`config.mk`:
```
export PLATFORM = ihp-sg13g2
export DESIGN_NAME = fft_twiddle_seq
export DESIGN_NICKNAME = d
export VERILOG_FILES = /design/src/rtl/fft_twiddle_seq.sv
export SDC_FILE = /design/constraint.sdc
export NUM_CORES = 1
export LEC_CHECK = 0
export CORE_UTILIZATION = 55
export CTS_BUF_LIST = sg13g2_buf_16
export DETAILED_ROUTE_END_ITERATION = 16
export DONT_BUFFER_PORTS = 1
export PLACE_DENSITY_LB_ADDON = 0.25
export SYNTH_ARGS = -nofsm -noshare
export SYNTH_HDL_FRONTEND = slang
export SYNTH_SLANG_ARGS = --single-unit
```
`constraint.sdc`:
```
create_clock -name clk -period 0.84 [get_ports clk]
set_input_delay 0.042 -clock clk [delete_from_list [all_inputs] [get_ports clk]]
set_output_delay 0.042 -clock clk [all_outputs]
set_load 0.02 [all_outputs]
```
`src/rtl/fft_twiddle_seq.sv`:
```
`default_nettype none
// ============================================================================
// fft_twiddle_seq : radix-2 DIT twiddle ROM sequencer with valid/ready output
// Rev 1.0
// ============================================================================
module fft_twiddle_seq #(
    parameter int LOG2N       = 5,
    parameter int ADDR_W      = 5,
    parameter int DATA_W      = 16,
    parameter int ADDR_OFFSET = 0
) (
    input  logic              clk,
    input  logic              rst_n,
    input  logic              start_i,
    input  logic              abort_i,
    output logic              busy_o,
    output logic              done_o,
    output logic [ADDR_W-1:0] rom_addr_o,
    input  logic [DATA_W-1:0] rom_re_data_i,
    input  logic [DATA_W-1:0] rom_im_data_i,
    output logic              tw_valid_o,
    input  logic              tw_ready_i,
    output logic [DATA_W-1:0] tw_re_o,
    output logic [DATA_W-1:0] tw_im_o,
    output logic [2:0]        tw_stage_o,
    output logic [LOG2N-2:0]  tw_bfly_o,
    output logic              tw_last_o
);

    localparam int            BW         = LOG2N - 1;
    localparam logic [2:0]    LAST_STAGE = 3'(LOG2N - 1);
    localparam logic [2:0]    STAGE_ONE  = 3'd1;
    localparam logic [BW-1:0] LAST_BFLY  = '1;
    localparam logic [BW-1:0] BFLY_ONE   = 1;

    typedef enum logic [1:0] {
        S_IDLE  = 2'd0,
        S_RUN   = 2'd1,
        S_DRAIN = 2'd2,
        S_DONE  = 2'd3
    } state_t;

    state_t            state_q, state_d;
    logic [2:0]        iss_stage_q, iss_stage_d;
    logic [BW-1:0]     iss_bfly_q, iss_bfly_d;
    logic              addr_vld_q, addr_vld_d;
    logic [2:0]        out_stage_q, out_stage_d;
    logic [BW-1:0]     out_bfly_q, out_bfly_d;
    logic [ADDR_W-1:0] out_addr_q, out_addr_d;
    logic              data_vld_q, data_vld_d;

    logic              adv;
    logic [ADDR_W-1:0] iss_addr;

    // k(s,b) = (b mod 2^s) << (LOG2N-1-s), then offset modulo 2^ADDR_W
    function automatic logic [ADDR_W-1:0] tw_addr(input logic [2:0] s, input logic [BW-1:0] b);
        logic [BW-1:0] mask;
        logic [BW-1:0] k;
        mask = ~({BW{1'b1}} << s);
        k    = (b & mask) << (3'(BW) - s);
        return ADDR_W'(ADDR_OFFSET) + ADDR_W'(k);
    endfunction

    assign adv        = !data_vld_q || tw_ready_i;
    assign iss_addr   = tw_addr(iss_stage_q, iss_bfly_q);
    // A stall re-reads the displayed entry so the registered ROM output holds.
    assign rom_addr_o = adv ? iss_addr : out_addr_q;

    assign busy_o     = (state_q != S_IDLE);
    assign done_o     = (state_q == S_DONE);
    assign tw_valid_o = data_vld_q;
    assign tw_re_o    = rom_re_data_i;
    assign tw_im_o    = rom_im_data_i;
    assign tw_stage_o = out_stage_q;
    assign tw_bfly_o  = out_bfly_q;
    assign tw_last_o  = data_vld_q && (out_stage_q == LAST_STAGE) && (out_bfly_q == LAST_BFLY);

    always_comb begin
        state_d     = state_q;
        iss_stage_d = iss_stage_q;
        iss_bfly_d  = iss_bfly_q;
        addr_vld_d  = addr_vld_q;
        out_stage_d = out_stage_q;
        out_bfly_d  = out_bfly_q;
        out_addr_d  = out_addr_q;
        data_vld_d  = data_vld_q;

        if (adv) begin
            out_stage_d = iss_stage_q;
            out_bfly_d  = iss_bfly_q;
            out_addr_d  = iss_addr;
            data_vld_d  = addr_vld_q;
            if (addr_vld_q) begin
                if (iss_bfly_q == LAST_BFLY) begin
                    iss_bfly_d = '0;
                    if (iss_stage_q == LAST_STAGE) begin
                        addr_vld_d = 1'b0;
                    end else begin
                        iss_stage_d = iss_stage_q + STAGE_ONE;
                    end
                end else begin
                    iss_bfly_d = iss_bfly_q + BFLY_ONE;
                end
            end
        end

        case (state_q)
            S_IDLE: begin
                if (start_i) begin
                    state_d     = S_RUN;
                    iss_stage_d = '0;
                    iss_bfly_d  = '0;
                    addr_vld_d  = 1'b1;
                end
            end
            S_RUN: begin
                if (adv && addr_vld_q && (iss_stage_q == LAST_STAGE) && (iss_bfly_q == LAST_BFLY)) begin
                    state_d = S_DRAIN;
                end
            end
            S_DRAIN: begin
                if (tw_ready_i && tw_last_o) begin
                    state_d = S_DONE;
                end
            end
            S_DONE:  state_d = S_IDLE;
            default: state_d = S_IDLE;
        endcase

        if (abort_i) begin
            state_d    = S_IDLE;
            addr_vld_d = 1'b0;
            data_vld_d = 1'b0;
        end
    end

    always_ff @(posedge clk or negedge rst_n) begin
        if (!rst_n) begin
            state_q     <= S_IDLE;
            iss_stage_q <= '0;
            iss_bfly_q  <= '0;
            addr_vld_q  <= 1'b0;
            out_stage_q <= '0;
            out_bfly_q  <= '0;
            out_addr_q  <= '0;
            data_vld_q  <= 1'b0;
        end else begin
            state_q     <= state_d;
            iss_stage_q <= iss_stage_d;
            iss_bfly_q  <= iss_bfly_d;
            addr_vld_q  <= addr_vld_d;
            out_stage_q <= out_stage_d;
            out_bfly_q  <= out_bfly_d;
            out_addr_q  <= out_addr_d;
            data_vld_q  <= data_vld_d;
        end
    end

endmodule
`default_nettype wire

```
==> results of run 1 <==
-- report_power, final --
group          switching (mW)  total [mW]  internal (mW)
Sequential             0.0242        1.59           1.57
Combinational           0.111       0.234          0.123
Clock                   0.351        1.23          0.877
-- repair_timing --
item,CTS,global route
cloned,0,0
pin swaps,14,10
endpoints found under the hold margin,4,4
resized for setup,23,13
setup buffers,8,3
setup endpoints to repair,13,16
-- logic make-up after synthesis --
logic type	Yosys count
AO/OA/AOI/OAI	18
multiplexers	8
XOR/XNOR	6
flip-flops	23
buffers and inverters	46
AND/OR/NAND/NOR	40
-- registers in the layout, indices dropped and copies added (netlist names) --
register,flops
tw_bfly_o,4
iss_stage_q,3
state_q,2
out_addr_q,5
iss_bfly_q,4
addr_vld_q,1
tw_stage_o,3
tw_valid_o,1
-- worst max-delay path: stages (launching register included) --
cell	delay (ns)
dfrbpq_2	0.19
and4_1	0.17
buf_1	0.08
nand3_1	0.11
buf_1	0.10
xor2_1	0.10
nor3_1	0.08
-- cells in the final DEF, fill, tap and decap left out, types with 2 or more instances in the layout --
master,n
o21ai_1,6
inv_1,11
and2_1,3
xor2_1,5
nand3_1,5
buf_2,10
nand2_1,3
dfrbpq_2,9
a21oi_2,5
nor2_2,2
nand2b_1,2
a21oi_1,4
nand4_1,3
buf_8,8
a22oi_1,3
dfrbpq_1,14
buf_4,4
buf_16,5
nor2_1,11
buf_1,22
mux2_1,8
-- per-stage QoR --
stage	cell area, um^2	power (mW)
detailed placement	2280	1.79
floorplan	2320	1.82
global placement	2280	1.78
finish	2770	3.06
CTS	2700	3.06
global route	2770	3.15
-- per-layer routing --
layer	up-vias	wire length, um
Metal1	486	-
Metal2	421	2470
Metal3	26	1540
Metal4	0	90
Metal5	-	0
-- cell type report --
cell class              instances  share of cell area
inverters                       9              0.0183
flip-flops and latches         23               0.412
clock buffers                   5              0.0818
multi-input cells              72               0.296
repair buffers                 45               0.185
clock inverters                 3             0.00589
-- final timing paths --
path                            slack, ns               startpoint                  endpoint  cells past startpoint
max in group asynchronous            0.80                    rst_n   out_addr_q[3]$_DFF_PN0_                      0
min in group clk                     0.08        rom_im_data_i[10]               tw_im_o[10]                      0
worst max-delay path                -0.12  iss_bfly_q[3]$_DFF_PN0_  iss_stage_q[0]$_DFF_PN0_                      6
worst max register to register      -0.12  iss_bfly_q[3]$_DFF_PN0_  iss_stage_q[0]$_DFF_PN0_                      6
worst min-delay path                0.006                    rst_n  tw_bfly_o[3]$_DFFE_PN0P_                      0
worst min register to register       0.28  out_addr_q[4]$_DFF_PN0_   out_addr_q[4]$_DFF_PN0_                      2
==> results.md, run 1 <==
* Status: finished with violations
* Failing checks: setup timing
* Placer Congestion at 0.455
* Reg area at 1140 um^2
* Antenna Nets Post-Route at 0
* Core Box Area at 3830 um^2
* Later-pin clock latency in the skew report at 0.13 ns
* Die footprint at 9760 um^2
* DRC viols at 0
* Placed cells at between 100 and 150
* P&R area growth vs syn at 23.9%
* Vias in the first global route at 899
* Via density at 5.94
* DP Wirelength at 2970 um
* Final Hold Viols at 0
* Detailed Route WL at 4100 um
* Max VDD drop at 6900 uV
* Mux cell area share after synthesis at 0.0649
* 1st-iter DRT viols at 43
* Post-synth top cells: 34 x buf_1, 23 x dfrbpq_1, 13 x nor2_1, 9 x a21oi_1, 9 x inv_1
* CTS Sinks at 23
* Final Setup Violations at 12
* Dpl ws at -0.0463 ns
* RSZ-0062 raised after global routing: true
* Port bufs at 0
* Slew @ Worst Pin at roughly 0.19 ns
* Max-fanout violation count at 0
* P_leak at 91.8 nW
* Worst-path maximum fanout at 3
* CTS root buffer: buf_16
* Initial Utilization at 0.584
* Layout Nets at 193
* CTS tree: built
* Area leader, netlist: dfrbpq_1
* Std cell rows at 16
* WHS at 0.00595 ns
* CTS max path bufs at 2
* Xor-xnor portion of the synthesized cell area at 0.0389
* First-pass iteration count of the detailed router at 4
* Post-Layout Cell Count at ~160
* Fmax at around 1000 MHz
* Setup TNS at -0.777 ns
* Tap cells at 0
* Clock Skew at 0.00300 ns
* Htree depth at 2
* Cells after Synth at around 140
* Hold Crit Class: input pin to async pin
* Slew margin rel. at 0.924
* Critical path capture point type: flip-flop
* Share of cells above drive strength 1 at 0.312
* CP Launch Type: flip-flop
* Die width at 98.8 um
* Routed length per instance at 26.1 um
* Mapped cell area at 2240 um^2
* Largest net degree at the start of global routing at 24
* Simple-gate share of the synthesized area at 0.164
* Layer with the highest usage: Metal2
* GRT overflow at 0
* Vias at 933
* Final Cycle Share at 1.15
* # diodes at 0
* Power Dens Cells at approximately 1100 nW/um^2
* CP Class: flip-flop to flip-flop
* Final setup margin at -0.122 ns
* First-pass GRT wire length at 6310 um
* Mapped Nets at 178
* Worst Path Arrival at 0.97 ns
* GR Metal2 Demand/Resource at 0.178
* WP data required at 0.84 ns
* Most used DFF post-synth: dfrbpq_1
* Metal3 usage at 0.0816
* End-of-flow core utilization at 0.723
* Synth top area share at 0.504
* Post-layout min period at 0.962 ns
* Synthesized flop and latch total at 23
* Final Slew Violations at 0
* Synth warn at 1
* Total GRT Usage at 0.0628
* Multi-input logic area at roughly 820 um^2
* Initial antenna violation count at 0
* Io pins at 85
* Synth cell types at 27
* Die height at around 99 um
* Most frequent cell after synthesis: buf_1
* Metal4 Use GR at 0.00513
* TritonCTS buffer count at 5
* Clock-pin slew on the worst setup and hold paths at 0.02 ns
* Mean Syn Cell Area at 15.9 um^2
* Max_cap viols at 0
* Compound-gate portion of the synthesized area at 0.0754
* # fillers at 158
* Sequential share of the synthesized area at 0.504
* Cells taking the most area after synthesis: dfrbpq_1 50%, buf_1 11%, mux2_1 6.5%, nor2_1 4.2%, a21oi_1 3.6%
* Largest family of logic cells by synthesized area: simple AND/OR/NAND/NOR gates
Note: power is estimated with default switching activity, not from simulation.
==> run 2, diff against run 1 <==
--- a/config.mk
+++ b/config.mk
@@ -9,7 +9,8 @@
 export CTS_BUF_LIST = sg13g2_buf_16
 export DETAILED_ROUTE_END_ITERATION = 16
 export DONT_BUFFER_PORTS = 1
-export PLACE_DENSITY_LB_ADDON = 0.25
+export PLACE_DENSITY = 0.76
+export SETUP_SLACK_MARGIN = 0.1
 export SYNTH_ARGS = -nofsm -noshare
 export SYNTH_HDL_FRONTEND = slang
 export SYNTH_SLANG_ARGS = --single-unit
==> run 2 against run 1 <==
Effect of this change:
- the run still ends with setup timing unresolved
- cell area is 13% higher
- via count up 30%
- total power increased by 5.1%
- sequential power about the same
- critical path depth shrank 1
==> results.md, run 2 (synthesis results as in run 1) <==
* Routed length per instance at 37.2 um
* CTS Sinks at 23
* Hold Crit Class: input pin to async pin
* Final Slew Violations at 0
* Clock Skew at 0.00110 ns
* Final setup margin at -0.183 ns
* Io pins at 85
* P&R area growth vs syn at 39.6%
* Initial antenna violation count at 0
* Placer Congestion at 0.451
* Final Setup Violations at 19
* Max_cap viols at 0
* Die width at 98.8 um
* # fillers at 107
* WP data required at 0.84 ns
* Largest Register: out_addr_q
* Max-fanout violation count at 0
* DRC viols at 0
* Worst-path cell chain: and4_1 -> nand3_1 -> buf_1 -> o21ai_1 -> a21oi_1
* Total GRT Usage at 0.0828
* P_leak at 85.3 nW
* Failing checks: setup timing
* End-of-flow core utilization at 0.815
* Dpl ws at -0.0745 ns
* Port bufs at 0
* Vias in the first global route at between 1,000 and 1,500
* Later-pin clock latency in the skew report at around 0.13 ns
* TritonCTS buffer count at 5
* Multi-input logic area at 838 um^2
* Std cell rows at 16
* 1st-iter DRT viols at 153
* CTS max path bufs at 2
* Placed cells at between 100 and 150
* CP max-delay cell: dfrbpq_2
* DP Wirelength at 2820 um
* Post-Layout Cell Count at between 150 and 200
* Final Hold Viols at 0
* Final Cycle Share at 1.22
* Largest net degree at the start of global routing at 24
* Vias at 1,211
* Detailed Route WL at a little over 6000 um
* Power Dens Cells at 1030 nW/um^2
* Worst-path maximum fanout at 3
* Initial Utilization at 0.584
* RSZ-0062 raised after global routing: true
* Clock-pin slew on the worst setup and hold paths at 0.02 ns
* Max FFs per register at 5
* Commonest non-fill, non-tap cells in the layout: 24 x buf_1, 14 x buf_8, 12 x dfrbpq_1
* CTS tree: built
* Worst Path Arrival at 1.02 ns
* Slew margin rel. at 0.927
* CTS root buffer: buf_16
* Layout Nets at 202
* First-pass iteration count of the detailed router at 4
* Antenna Nets Post-Route at 0
* Fmax at 978 MHz
* CP Class: flip-flop to flip-flop
* GRT overflow at 0
* Via density at roughly 7.3
* Core Box Area at 3830 um^2
* Commonest non-fill, non-tap cell in the layout: buf_1
* # diodes at 0
* Critical path capture point type: flip-flop
* Slew @ Worst Pin at 0.183 ns
* Max VDD drop at a little over 9000 uV
* Tap cells at 0
* Reg area at ~1100 um^2
* Die height at around 100 um
* Post-layout min period at 1.02 ns
* PnR Total Power at 3.21 mW
* Share of cells above drive strength 1 at 0.373
* Status: finished with violations
* First-pass GRT wire length at 8350 um
* Die footprint at 9760 um^2
* CP Launch Type: flip-flop
* Htree depth at 2
* Max stage delay on crit path at 0.19 ns
-- run 2: cell type report --
class	count	share of cell area
Clock buffer	5	0.0726
Clock inverter	3	0.00523
Timing Repair Buffer	54	0.270
Sequential cell	23	0.367
Inverter	9	0.0163
Multi-Input combinational cell	72	0.268
-- run 2: metal layers --
metal / wire [um] / up-vias / part of all wire / GRT usage
Metal5: 31 / - / 0.0050 / 0
Metal4: 703 / 4 / 0.11 / 0.0231
Metal3: 2270 / 118 / 0.37 / 0.103
Metal2: 3170 / 583 / 0.51 / 0.224
Metal1: - / 506 / - / -
-- run 2: path summary, 6_finish.rpt --
| check | from | end | slack (ns) | depth (start not counted) |
|---|---|---|---|---|
| hold / removal | rst_n | out_addr_q[4]$_DFF_PN0_ | 0.005 | 0 |
| setup reg to reg | iss_bfly_q[3]$_DFF_PN0_ | state_q[0]$_DFFE_PN0P_ | -0.18 | 5 |
| max in group asynchronous | rst_n | iss_bfly_q[1]$_DFF_PN0_ | 0.81 | 0 |
| hold reg to reg | out_addr_q[4]$_DFF_PN0_ | out_addr_q[4]$_DFF_PN0_ | 0.30 | 2 |
| setup / recovery | iss_bfly_q[3]$_DFF_PN0_ | state_q[0]$_DFFE_PN0P_ | -0.18 | 5 |
| min in group clk | rom_im_data_i[10] | tw_im_o[10] | 0.08 | 0 |
-- run 2: critical path: cells and delay by family (launching register included) --
family | cells | cell delay [ns]
compound gates | 2 | 0.24
buf+inv | 1 | 0.12
flops | 1 | 0.19
simple gates | 2 | 0.34
-- run 2: timing repair --
item                                    CTS  global route
resized for setup                        43            17
endpoints found under the hold margin     4             0
setup buffers                            16             7
pin swaps                                20            18
hold buffers                              1             0
endpoints found under the setup margin   24            28
-- run 2: metrics by stage --
stage               hold slack [ns]  TNS (ns)  cell area [um^2]
detailed placement           0.0841    -0.287              2240
floorplan                    0.0947    -0.245              2320
global route                0.00302     -2.64              3120
global placement             0.0841   -0.0134              2240
CTS                         0.00632    -0.499              2970
finish                      0.00461     -1.63              3120
-- run 2: report_power, final --
| group | total, mW | switching [mW] | internal (mW) |
|---|---|---|---|
| clock network | 1.23 | 0.355 | 0.877 |
| registers | 1.60 | 0.0321 | 1.57 |
| logic | 0.376 | 0.156 | 0.220 |
| total | 3.21 | 0.543 | 2.67 |
==> run 3, diff against run 2 <==
--- a/config.mk
+++ b/config.mk
@@ -5,6 +5,7 @@
 export SDC_FILE = /design/constraint.sdc
 export NUM_CORES = 1
 export LEC_CHECK = 0
+export ABC_AREA = 1
 export CORE_UTILIZATION = 55
 export CTS_BUF_LIST = sg13g2_buf_16
 export DETAILED_ROUTE_END_ITERATION = 16
==> run 3 against run 2 <==
Effect of this change:
- the run still ends with setup timing unresolved
- register-to-register slack improved by 0.08 ns
- clock skew increased by 0.00052 ns
- cell count increased by 27%
- synthesized cell count increased by 21%
- non-clock buffer count increased by 12
- first-iteration DRC count decreased by 22%
- count of clock-buffer cells in the layout unchanged
- wire length decreased by 5.1%
- setup slack got worse by 0.049 ns
- critical path type is now flip-flop to primary output
==> results.md, run 3 <==
* Status: finished with violations
* Failing checks: setup timing
* Max_cap viols at 0
* Sequential share of the synthesized area at 0.483
* Share of cells above drive strength 1 at 0.310
* Io pins at 85
* GRT overflow at 0
* Synth top area share at 0.483
* Core Box Area at 3920 um^2
* TritonCTS buffer count at 5
* Die width at between 100 and 150 um
* R2R cell count at 7
* DRC viols at 0
* Placer Congestion at about 0.45
* Vias at 1,293
* Final Setup Violations at 24
* Std cell rows at 16
* Mapped cell area at 2340 um^2
* Via density at approximately 6
* Dpl cell area at 2340 um^2
* Later-pin clock latency in the skew report at 0.13 ns
* Worst-path maximum fanout at 5
* Clock Skew at 0.00162 ns
* Max-fanout violation count at 0
* Routed length per instance at 27.9 um
* Synth warn at 1
* CP Launch Type: flip-flop
* Initial Utilization at 0.596
* Port bufs at 0
* Post-synth top cells: 33 x buf_1, 33 x nand2_1, 23 x dfrbpq_1, 20 x inv_1
* Layout Nets at 246
* Power Dens Cells at 1090 nW/um^2
* Initial antenna violation count at 0
* Tap cells at 0
* Slew margin rel. at 0.942
* Synth cell types at 21
* Critical path capture point type: primary output
* Post-layout min period at roughly 1.1 ns
* CTS tree: built
* CTS max path bufs at 2
* Final Hold Viols at 0
* Clock-pin slew on the worst setup and hold paths at 0.02 ns
* Setup slack, reg-to-reg at -0.10 ns
* Detailed Route WL at ~5900 um
* RSZ-0062 raised after global routing: true
* Area leader, netlist: dfrbpq_1
* CTS Sinks at 23
* CTS root buffer: buf_16
* Cells after Synth at 170
* Total GRT Usage at 0.0700
* Final Slew Violations at 0
* Mean Syn Cell Area at 13.7 um^2
* Metal2 WL at 3150 um
* Largest Register: out_addr_q
* Dpl ws at -0.0791 ns
* Htree depth at 2
* Fmax at 933 MHz
* First-pass iteration count of the detailed router at 4
* Max VDD drop at 7100 uV
* Vias in the first global route at ~1,200
* Metal3 routed WL at approximately 2200 um
* DP Wirelength at 3210 um
* WP data required at 0.80 ns
* WHS at between 0.007 and 0.008 ns
* RR Startpoint: iss_bfly_q[0]$_DFF_PN0_
* End-of-flow core utilization at 0.793
* Synthesized flop and latch total at 23
* Metal4 wire len at 508 um
* Largest net degree at the start of global routing at 24
* Reg-to-reg endpoint: state_q[1]$_DFFE_PN0P_
* First-pass GRT wire length at 7550 um
* Mapped Nets at just over 200
* Max FFs per register at 5
* Slew @ Worst Pin at approximately 0.14 ns
* Most used DFF post-synth: dfrbpq_1
* Commonest non-fill, non-tap cells in the layout: 44 x buf_1, 26 x nand2_1, 18 x inv_1
* # diodes at 0
* 1st-iter DRT viols at about 120
* Design Area, Final at 3110 um^2
* Die footprint at between 10,000 and 15,000 um^2
* Cells taking the most area after synthesis: dfrbpq_1 48%, buf_1 10%, nand2_1 10%, inv_1 4.7%, a21oi_1 4.7%
* Final Cycle Share at 1.28
* Die height at 100 um
* P&R area growth vs syn at 33.1%
* CP Class: flip-flop to primary output
* P_leak at 85.7 nW
* Hold Crit Class: input pin to async pin
* Commonest non-fill, non-tap cell in the layout: buf_1
* PnR Total Power at about 3.4 mW
* Worst Path Arrival at 1.03 ns
* Final setup margin at -0.232 ns
* Antenna Nets Post-Route at 0
==> run 3: cell count changes after synthesis, moves of 3 or more <==
cell     delta
a21oi_1     +3
nor2_1      -3
mux2_1      -6
and2_1      -3
nand2_2     +3
xor2_1      -4
a22oi_1     -3
inv_1      +11
o21ai_1     +6
nand2_1    +29
==> run 3: cell families (layout without fill, tap and decap cells) <==
| kind of cell | Yosys count | count (layout) | synth area share |
|---|---|---|---|
| compound gates | 24 | 24 | 0.0932 |
| flops | 23 | 23 | 0.483 |
| mux | 2 | 2 | 0.0155 |
| buf+inv | 56 | 96 | 0.179 |
| xor+xnor | 1 | 1 | 0.00622 |
| simple gates | 64 | 64 | 0.223 |
==> run 3: final cells by class <==
type,count,area [um^2]
sequential,23,1140
inverter,22,143
fill,123,811
multi-input combinational,91,878
clock inverter,3,16.3
timing repair buffer,66,706
clock buffer,5,227
==> run 3: worst max path at each step <==
stage	slack, ns	start	end
2_1_floorplan	-0.11	iss_stage_q[0]$_DFF_PN0_	out_addr_q[3]$_DFF_PN0_
3_3_place_gp	-0.02	iss_stage_q[0]$_DFF_PN0_	rom_addr_o[3]
3_5_place_dp	-0.08	iss_bfly_q[0]$_DFF_PN0_	iss_stage_q[2]$_DFF_PN0_
4_1_cts	-0.13	iss_stage_q[0]$_DFF_PN0_	rom_addr_o[3]
5_1_grt	-0.27	iss_stage_q[0]$_DFF_PN0_	rom_addr_o[3]
6_report	-0.23	iss_stage_q[0]$_DFF_PN0_	rom_addr_o[3]
==> run 3: power breakdown <==
group	total [mW]	switching, mW	internal, mW
clock	1.22	0.339	0.877
combinational	0.469	0.284	0.185
sequential	1.69	0.0548	1.64
total	3.37	0.678	2.70
==> run 3: stage by stage <==
step,std cells,TNS [ns]
finish,210,-1.66
global route,210,-2.88
CTS,199,-0.585
detailed placement,169,-0.449
global placement,169,-0.0242
floorplan,170,-0.357
==> run 3: repair_timing <==
| item | CTS | global route |
|---|---|---|
| resized for setup | 26 | 24 |
| hold buffers | 1 | 0 |
| endpoints found under the hold margin | 3 | 0 |
| setup endpoints to repair | 18 | 28 |
| setup buffers | 21 | 11 |
| pin swaps | 16 | 9 |
==> run 3: layer usage <==
metal,part of all wire,track usage,vias up
Metal1,-,-,597
Metal2,0.54,0.194,610
Metal3,0.37,0.0912,86
Metal4,0.087,0.00896,0
Metal5,0,0,-
==> run 3: worst max-delay path, stage by stage, from the launching register on <==
cell	delay (ns)
dfrbpq_2	0.24
buf_8	0.11
xor2_1	0.14
nand2_1	0.10
nand2_1	0.06
nand2_1	0.05
o21ai_1	0.06
buf_2	0.13
